==> config.mk <==
export PLATFORM = ihp-sg13g2
export DESIGN_NAME = alu_result_fifo
export DESIGN_NICKNAME = d
export VERILOG_FILES = /design/src/rtl/alu_result_fifo.sv
export SDC_FILE = /design/constraint.sdc
export NUM_CORES = 1
export LEC_CHECK = 0
export BUFFER_PORTS_ARGS = -buffer_cell sg13g2_buf_2
export CAP_MARGIN = 30
export CORE_ASPECT_RATIO = 0.7
export CORE_UTILIZATION = 60
export CTS_CLUSTER_DIAMETER = 80
export DETAILED_ROUTE_END_ITERATION = 10
export PLACE_DENSITY = 0.92
export SLEW_MARGIN = 0
export SYNTH_ARGS = -nofsm -noshare
export SYNTH_HDL_FRONTEND = slang
export SYNTH_SLANG_ARGS = --single-unit
==> constraint.sdc <==
create_clock -name clk -period 2 [get_ports clk]
set_input_delay 0.3 -clock clk [delete_from_list [all_inputs] [get_ports clk]]
set_output_delay 0.3 -clock clk [all_outputs]
set_load 0.01 [all_outputs]
==> src/rtl/alu_result_fifo.sv <==
// alu_result_fifo: small first-word-fall-through queue that buffers ALU
// results (y plus five flags) under valid/ready handshakes on both sides,
// and keeps a sticky overflow bit and a saturating equality-event counter.
module alu_result_fifo #(
  parameter int DEPTH = 4,
  parameter int W     = 8
) (
  input  logic                     clk,
  input  logic                     rst,
  input  logic                     in_valid,
  output logic                     in_ready,
  input  logic [W-1:0]             in_y,
  input  logic                     in_parity,
  input  logic                     in_overflow,
  input  logic                     in_greater,
  input  logic                     in_is_eq,
  input  logic                     in_less,
  output logic                     out_valid,
  input  logic                     out_ready,
  output logic [W-1:0]             out_y,
  output logic [4:0]               out_flags,
  output logic [$clog2(DEPTH):0]   count,
  output logic                     sticky_ovf,
  input  logic                     clr_sticky,
  output logic [7:0]               eq_events
);

  localparam int AW = $clog2(DEPTH);
  localparam int EW = W + 5;
  localparam logic [AW:0]   FULL_CNT = DEPTH;
  localparam logic [AW-1:0] PTR_ONE  = 1;
  localparam logic [AW:0]   CNT_ONE  = 1;

  logic [EW-1:0] mem_q [DEPTH];
  logic [AW-1:0] wp_q, wp_d;
  logic [AW-1:0] rp_q, rp_d;
  logic [AW:0]   count_q, count_d;
  logic          sticky_q, sticky_d;
  logic [7:0]    eq_q, eq_d;
  logic          full, empty, push, pop;
  logic [EW-1:0] head;

  // Handshake qualifiers come from registered occupancy only, so in_ready
  // never depends combinationally on out_ready.
  assign full      = (count_q == FULL_CNT);
  assign empty     = (count_q == '0);
  assign in_ready  = !full;
  assign out_valid = !empty;
  assign push      = in_valid && in_ready;
  assign pop       = out_valid && out_ready;

  // Fall-through head: the entry at rp is always on the outputs.
  assign head       = mem_q[rp_q];
  assign out_y      = head[W-1:0];
  assign out_flags  = head[EW-1:W];
  assign count      = count_q;
  assign sticky_ovf = sticky_q;
  assign eq_events  = eq_q;

  // Next-state for pointers, occupancy and status; set beats clear on sticky.
  always_comb begin
    wp_d     = wp_q;
    rp_d     = rp_q;
    count_d  = count_q;
    sticky_d = sticky_q;
    eq_d     = eq_q;
    if (push) wp_d = wp_q + PTR_ONE;
    if (pop)  rp_d = rp_q + PTR_ONE;
    case ({push, pop})
      2'b10:   count_d = count_q + CNT_ONE;
      2'b01:   count_d = count_q - CNT_ONE;
      default: count_d = count_q;
    endcase
    if (push && in_overflow) sticky_d = 1'b1;
    else if (clr_sticky)     sticky_d = 1'b0;
    if (push && in_is_eq && (eq_q != 8'hFF)) eq_d = eq_q + 8'd1;
  end

  // Control state registers; reset discards all queued entries at once.
  always_ff @(posedge clk or posedge rst) begin
    if (rst) begin
      wp_q     <= '0;
      rp_q     <= '0;
      count_q  <= '0;
      sticky_q <= 1'b0;
      eq_q     <= 8'd0;
    end else begin
      wp_q     <= wp_d;
      rp_q     <= rp_d;
      count_q  <= count_d;
      sticky_q <= sticky_d;
      eq_q     <= eq_d;
    end
  end

  // Storage array is not reset; entries are only meaningful while counted.
  always_ff @(posedge clk) begin
    if (push) mem_q[wp_q] <= {in_less, in_is_eq, in_greater, in_overflow, in_parity, in_y};
  end

endmodule

==> qor.txt, run 1 <==
Setup repair bufs after CTS = 0
Leak = 0.207 uW
CORE AREA = 9260 um^2
Die width = 152 um
DR WL/cell = 26.3 um
Total die area = 17800 um^2
Largest net degree at the start of global routing = 17
Fin crit share = 0.819
Critical path startpoint category = register
GRT Resource Usage Total = 0.0740
Status = complete, but fails checks
# diodes = 0
Clock Tree Root = buf_4
Final nets = 348
Pwr dens = 818 nW/um^2
Slew Limit Fails = 0
Reg2reg setup slack = 0.52 ns
CP Max Fanout = 8
DP Wirelength = 6.74 mm
Clock Path Buffers = 2
Ranking of synthesized cells by area = dfrbpq_1 58%, mux2_1 17%, mux4_1 8.6%
Filler cells = 354
Drt total wl = 8.96 mm
Hold-fix buffers, CTS = 0
Min-Delay Path Class = primary input to register
Synth cell types = 32
Die height = 117 um
Failing checks = max-fanout violations
Hold Fails Final Rpt = 0
Worst Skew = 0.00365 ns
Clock-pin slew on the worst setup and hold paths = 0.03 ns
Min-delay src = in_y[6]
Initial antenna violation count = 0
DR iter-0 viols = 66
R2R depth = 5
GP Congestion = 0.485
Post-Synthesis Cells = 217
Mapped cell area = 5750 um^2
Rel. slew slack = 0.879
Boundary pin count = 45
Capturing point of the worst reg2reg path = mem_q[3][2]$_DFFE_PP_
Critical path class = register to output port
Clock Latency Late Sink = 0.33 ns
Worst Hold Slack = 0.185 ns
Placed Area = 6350 um^2
Min Tclk post-route = 1.64 ns
Yosys Warn Count = 1
Fin cells = 340
Max_cap viols = 0
CTS resizes = 0
CTS buffer count = 17
Drt drc = 0
Grt total ovfl = 0
Commonest non-fill, non-tap cell in the layout = dfrbpq_1
Vias in the first global route = 2111
Area growth from synthesis to layout = 18.5%
# rows = 21
Post-Place Cells = 311
Multi-input logic area = 2120 um^2
Final core occ = 0.736
First-pass DRT Iterations = 4
Fin area = 6810 um^2
CP Capture Type = output port
Hold Crit Depth = 2
Share of layout cells above drive strength 1 = 0.209
CP arrival = 1.34 ns
Via count = 1912
FF+latch count, synth = 68
CTS tree = done
Synth area leader = dfrbpq_1
Initial Util = 0.621
H-tree levels = 4
Fmax = 0.611 GHz
Hold Path End = mem_q[1][6]$_DFFE_PP_
Most frequent cells in the layout = 68 x dfrbpq_1, 53 x mux2_1, 52 x tiehi
FF/Latch Area = 3330 um^2
Critical Path RT = 1.70 ns
Final setup violation count = 0
Sink Count = 68
IO Port Bufs = 44
Vias/cell = 5.62
Post-synth top area share = 0.580
First-pass GRT wire length = 14.4 mm
R2r startpoint = count[1]$_DFFE_PP0P_
# Taps = 0
RSZ-0062 raised after global routing = false
Worst vdd ir = 6.26 mV
Max-fanout violation count = 1
Antenna Nets Post-Route = 0
Setup_tns = 0 ns
Post-synthesis sequential area ratio = 0.580
Worst-margin pin slew = 0.304 ns
Syn avg cell area = 26.5 um^2
[per-stage QoR]
step / power [uW] / setup WS, ns
after floorplan: 4170 / 0.866
after global placement: 4520 / 0.555
after detailed placement: 4600 / 0.490
after CTS: 5610 / 0.334
after global routing: 5850 / 0.250
final: 5570 / 0.362
[cell usage after synthesis (all sizes together)]
master,n
a21oi,8
a221oi,1
a22oi,3
and2,1
and3,3
and4,1
buf,14
dfrbpq,68
inv,6
mux2,56
mux4,13
nand2,11
nand2b,2
nand3,4
nand3b,2
nand4,3
nor2,4
nor2b,4
nor3,1
o21ai,5
or3,1
tiehi,1
xnor2,3
xor2,2
[metal layers]
layer | up-vias | global-route usage | wire, um
Metal1 | 1038 | - | -
Metal2 | 859 | 0.192 | 5000
Metal3 | 15 | 0.114 | 3870
Metal4 | 0 | 0 | 82
Metal5 | - | 0 | 0
[final cells by class]
| type | count | share of cell area |
|---|---|---|
| Clock inverter | 12 | 0.00959 |
| Timing Repair Buffer | 57 | 0.0727 |
| Clock buffer | 17 | 0.0575 |
| Sequential cell | 68 | 0.489 |
| Inverter | 6 | 0.00479 |
| Tie cell | 52 | 0.0554 |
| Multi-Input combinational cell | 128 | 0.311 |
[power by group]
part / internal [uW] / switching, uW
combinational: 955 / 561
clock: 620 / 382
sequential: 2730 / 322
total: 4300 / 1260
[worst max path at each step]
| stage | from | end | slack [ns] | depth (start not counted) |
|---|---|---|---|---|
| finish | rp_q[0]$_DFFE_PP0P_ | out_y[1] | 0.36 | 3 |
| global route | rp_q[0]$_DFFE_PP0P_ | out_flags[4] | 0.25 | 3 |
| CTS | rp_q[0]$_DFFE_PP0P_ | out_flags[4] | 0.33 | 3 |
| detailed placement | in_valid | mem_q[3][0]$_DFFE_PP_ | 0.49 | 6 |
| global placement | in_valid | mem_q[3][0]$_DFFE_PP_ | 0.55 | 6 |
| floorplan | count[0]$_DFFE_PP0P_ | mem_q[3][10]$_DFFE_PP_ | 0.87 | 7 |
[critical path, stage by stage, from the launching register on]
cell and delay (ns):
dfrbpq_1 0.37, buf_2 0.26, mux4_1 0.28, buf_2 0.09
[sequential cells by signal (all words and copies together) (netlist names)]
| register | count |
|---|---|
| count | 3 |
| sticky_ovf | 1 |
| eq_events | 8 |
| wp_q | 2 |
| mem_q | 52 |
| rp_q | 2 |
[kinds of logic (layout without fill, tap and decap cells)]
kind of cell	after synthesis	count (layout)	share of synthesized area
buf+inv	20	92	0.0508
mux	69	69	0.264
other cells	1	52	0.00126
flops	68	68	0.580
compound gates	17	17	0.0306
simple gates	37	37	0.0612
xor+xnor	5	5	0.0126
(Power assumes the default switching activity.)
==> inputs of run 2 (changes only) <==
Settings changed: CORE_UTILIZATION 60 to 51, PLACE_DENSITY 0.92 to 0.84.
Clock period 2 ns to 1.4 ns, I/O delays scaled along.
==> run 2 against run 1 <==
Compared with the run above:
- the run still ends with max-fanout violations unresolved
- clock skew barely moved
- first-iteration DRC count grew 55%
- flip-flop and latch count is the same
- via count down 0.63%
- count of clock-buffer cells in the layout unchanged
- critical endpoint is now out_flags[1]
==> qor.txt, run 2 (same netlist as run 1, synthesis figures left out) <==
Drt drc = 0
Final core occ = 0.623
Min-Delay Path Class = primary input to register
DR WL/cell = 25.4 um
Worst vdd ir = 15.6 mV
Status = complete, but fails checks
Initial Util = 0.524
Sink Count = 68
Final nets = 350
Rel. slew slack = 0.900
Critical path class = register to output port
Drt total wl = 8.70 mm
CTS tree = done
Multi-input logic area = 2120 um^2
Critical Path RT = 1.19 ns
First-pass DRT Iterations = 4
Slowest CP cell = mux4_1
Die width = 162 um
First-pass GRT wire length = 13.9 mm
H-tree levels = 4
Clock Latency Late Sink = 0.33 ns
Clock-pin slew on the worst setup and hold paths = 0.03 ns
Worst Skew = 0.00383 ns
Fin crit share = 0.927
Setup_tns = 0 ns
Capturing point of the worst reg2reg path = mem_q[3][5]$_DFFE_PP_
Max_cap viols = 0
# rows = 23
FF/Latch Area = 3330 um^2
Share of layout cells above drive strength 1 = 0.219
# diodes = 0
Most frequent cells in the layout = 67 x dfrbpq_1, 53 x mux2_1, 52 x tiehi
R2R depth = 5
CP top delay family = buffers and inverters
Pwr dens = 1160 nW/um^2
CORE AREA = 11000 um^2
Final setup violation count = 0
RSZ-0062 raised after global routing = false
Crit path largest cell delay = 0.29 ns
Largest net degree at the start of global routing = 17
Reg2reg setup slack = 0.15 ns
Number of flip-flops in the largest register = 52
Filler cells = 535
Crit path depth = 3
Antenna Nets Post-Route = 0
Clock Tree Root = buf_4
Area growth from synthesis to layout = 18.9%
Worst path most repeated cell = buf_2
R2r startpoint = count[1]$_DFFE_PP0P_
DR iter-0 viols = 102
Critical path startpoint category = register
GRT Resource Usage Total = 0.0625
Vias/cell = 5.56
CP Capture Point = out_flags[1]
Buf/Inv on CP = 2
Hold-fix buffers, CTS = 0
Boundary pin count = 45
DP Wirelength = 6.46 mm
Via count = 1900
IO Port Bufs = 44
Grt total ovfl = 0
Total die area = 20000 um^2
Initial antenna violation count = 0
Failing checks = max-fanout violations
Min Tclk post-route = 1.30 ns
# Taps = 0
Worst-margin pin slew = 0.252 ns
CTS buffer count = 17
CP Capture Type = output port
CP Cell Sequence = buf_2, mux4_1, buf_2
Clock Path Buffers = 2
Max-fanout violation count = 1
GP Congestion = 0.498
Vias in the first global route = 2162
Hold Fails Final Rpt = 0
Slew Limit Fails = 0
CP arrival = 1.09 ns
Biggest register = mem_q
Leak = 0.305 uW
Die height = 124 um
Fmax = 0.771 GHz
Commonest non-fill, non-tap cell in the layout = dfrbpq_1
CP Max Fanout = 8
CP startpoint = rp_q[0]$_DFFE_PP0P_
-- run 2: worst min path at each step --
stage,start,end,cells after the start
2_1_floorplan,wp_q[1]$_DFFE_PP0P_,wp_q[1]$_DFFE_PP0P_,1
3_3_place_gp,eq_events[1]$_DFFE_PP0P_,eq_events[1]$_DFFE_PP0P_,2
3_5_place_dp,eq_events[1]$_DFFE_PP0P_,eq_events[1]$_DFFE_PP0P_,2
4_1_cts,in_y[3],mem_q[3][3]$_DFFE_PP_,2
5_1_grt,in_y[3],mem_q[3][3]$_DFFE_PP_,2
6_report,in_y[3],mem_q[3][3]$_DFFE_PP_,2
-- run 2: stage by stage --
step	instance area, um^2	std cells	setup slack (ns)	power (uW)	hold slack, ns
finish	6830	342	0.103	7920	0.0942
global route	6830	342	0.0200	8320	0.0702
CTS	6830	342	0.000658	8000	0.0806
detailed placement	6370	313	0.144	6550	0.309
global placement	6370	313	0.199	6490	0.295
floorplan	6120	268	0.266	5950	0.288
-- run 2: worst reg2reg max path, stage delays in order (launching register included) --
cell      delay (ns)
dfrbpq_1        0.26
nor2_2          0.10
a21oi_2         0.20
and3_1          0.18
buf_1           0.20
mux2_1          0.21
-- run 2: layout make-up --
class | instances | share of cell area
multi-input cells | 128 | 0.310
tie cells | 52 | 0.0552
clock inverters | 12 | 0.00956
repair buffers | 59 | 0.0754
clock buffers | 17 | 0.0574
inverters | 6 | 0.00478
flip-flops and latches | 68 | 0.488
-- run 2: routing by layer --
metal,track usage,vias up,wire length (um)
Metal4,0,0,70
Metal3,0.109,15,4180
Metal2,0.145,849,4440
Metal5,0,-,0
Metal1,-,1036,-
-- run 2: where the power goes --
group | internal [uW] | switching [uW]
combinational | 1370 | 816
sequential | 3900 | 400
clock | 885 | 544
-- run 2: what timing repair did --
item	in CTS	in global routing
endpoints found under the setup margin	0	7
resized for setup	0	1
setup buffers	0	0
==> inputs of run 3 (changes only) <==
Settings changed: CORE_UTILIZATION 51 to 60, CTS_BUF_LIST from default to sg13g2_buf_8 sg13g2_buf_16, PLACE_DENSITY 0.84 to 0.92.
Clock period 1.4 ns to 1.55 ns, I/O delays scaled along.
==> run 3 against run 2 <==
Compared with the run above:
- the run still ends with max-fanout violations unresolved
- non-clock buffer count increased by 1
- worst setup slack better by 0.0022 ns
- count of clock-buffer cells in the layout unchanged
- flip-flop and latch count did not move
- total power increased by 2.5%
==> qor.txt, run 3 (same netlist as run 1, synthesis figures left out) <==
Vias in the first global route = 2172
Setup_tns = 0 ns
Vias/cell = 5.64
Clock Tree Root = buf_8
First-pass DRT Iterations = 4
Fmax = 0.692 GHz
CP arrival = 1.21 ns
Critical path class = register to output port
Largest net degree at the start of global routing = 17
# Taps = 0
Initial Util = 0.621
Max_cap viols = 0
Drt total wl = 9.34 mm
CORE AREA = 9260 um^2
Fin crit share = 0.932
CP Cell Sequence = buf_1, mux4_1, buf_2
Setup repair bufs after CTS = 0
Boundary pin count = 45
Post-Place Cells = 314
Worst vdd ir = 15.0 mV
CTS resizes = 0
RSZ-0062 raised after global routing = false
Crit path largest cell delay = 0.33 ns
GR Util Metal2 = 0.208
Total power draw = 8110 uW
Metal4 Use GR = 0
CTS buffer count = 17
Sink Count = 68
Final nets = 351
Most frequent cells in the layout = 68 x dfrbpq_1, 53 x mux2_1, 52 x tiehi
DR WL/cell = 27.2 um
Max-fanout violation count = 1
Share of layout cells above drive strength 1 = 0.213
Clock-pin slew on the worst setup and hold paths = 0.03 ns
Die width = 152 um
Failing checks = max-fanout violations
Drt drc = 0
Antenna Nets Post-Route = 0
Worst-margin pin slew = 0.268 ns
Number of flip-flops in the largest register = 52
Status = complete, but fails checks
Total die area = 17800 um^2
Metal3 Track Usage GR = 0.111
Min-Delay Path Class = primary input to register
H-tree levels = 4
Hold Fails Final Rpt = 0
Leak = 0.196 uW
Hold-fix buffers, CTS = 0
First-pass GRT wire length = 15.0 mm
Rel. slew slack = 0.893
Slew Limit Fails = 0
Fin cells = 343
Die height = 117 um
CTS tree = done
Final core occ = 0.778
Min Tclk post-route = 1.45 ns
Grt total ovfl = 0
CP Capture Type = output port
Slowest CP cell = dfrbpq_1
Biggest register = mem_q
Critical Path RT = 1.32 ns
Pwr dens = 1130 nW/um^2
Clock Latency Late Sink = 0.29 ns
DR iter-0 viols = 100
Final setup violation count = 0
GRT Resource Usage Total = 0.0765
DP Wirelength = 6.84 mm
IO Port Bufs = 44
Clock Path Buffers = 2
GP Congestion = 0.491
Critical path startpoint category = register
CP Max Fanout = 7
Via count = 1936
Worst Hold Slack = 0.157 ns
Commonest non-fill, non-tap cell in the layout = dfrbpq_1
# diodes = 0
Worst Skew = 0.00397 ns
Global-route layer with the greatest usage = Metal2
Initial antenna violation count = 0
# rows = 21
Area growth from synthesis to layout = 25.3%
-- run 3: final cells by class --
class	count	area, um^2
Clock buffer	17	749
Clock inverter	12	65.3
Fill cell	322	2060
Inverter	6	32.7
Multi-Input combinational cell	128	2120
Sequential cell	68	3330
Tie cell	52	377
Timing Repair Buffer	60	526
-- run 3: worst max-delay path, delay by kind of cell, from the launching register on --
kind	cells	cell delay, ns
muxes	1	0.27
buffers and inverters	2	0.33
DFF	1	0.33
-- run 3: metal layers --
layer | vias to the layer above | wire (um)
Metal1 | 1046 | -
Metal3 | 22 | 3870
Metal4 | 0 | 88
Metal5 | - | 0
Metal2 | 868 | 5380
-- run 3: stage by stage --
stage                     instance area, um^2  worst slack [ns]
after floorplan                          6120             0.416
after global placement                   6380             0.314
after detailed placement                 6380             0.258
final                                    7200             0.105
after global routing                     7200            0.0338
after CTS                                7200            0.0853
-- run 3: report_power, final --
group / switching, uW / internal [uW] / total, uW
registers: 400 / 3530 / 3930
clock network: 627 / 1560 / 2190
logic: 753 / 1240 / 2000
total: 1780 / 6330 / 8110
-- run 3: path summary, 6_finish.rpt --
kind	startpoint	to	slack [ns]	depth (start not counted)
worst min-delay path	in_y[6]	mem_q[1][6]$_DFFE_PP_	0.16	2
min in group asynchronous	rst	count[0]$_DFFE_PP0P_	0.24	2
worst max register to register	count[1]$_DFFE_PP0P_	mem_q[3][1]$_DFFE_PP_	0.23	5
worst max-delay path	rp_q[0]$_DFFE_PP0P_	out_flags[2]	0.10	3
worst min register to register	mem_q[2][1]$_DFFE_PP_	mem_q[2][1]$_DFFE_PP_	0.31	1
max in group asynchronous	rst	eq_events[2]$_DFFE_PP0P_	1.03	3
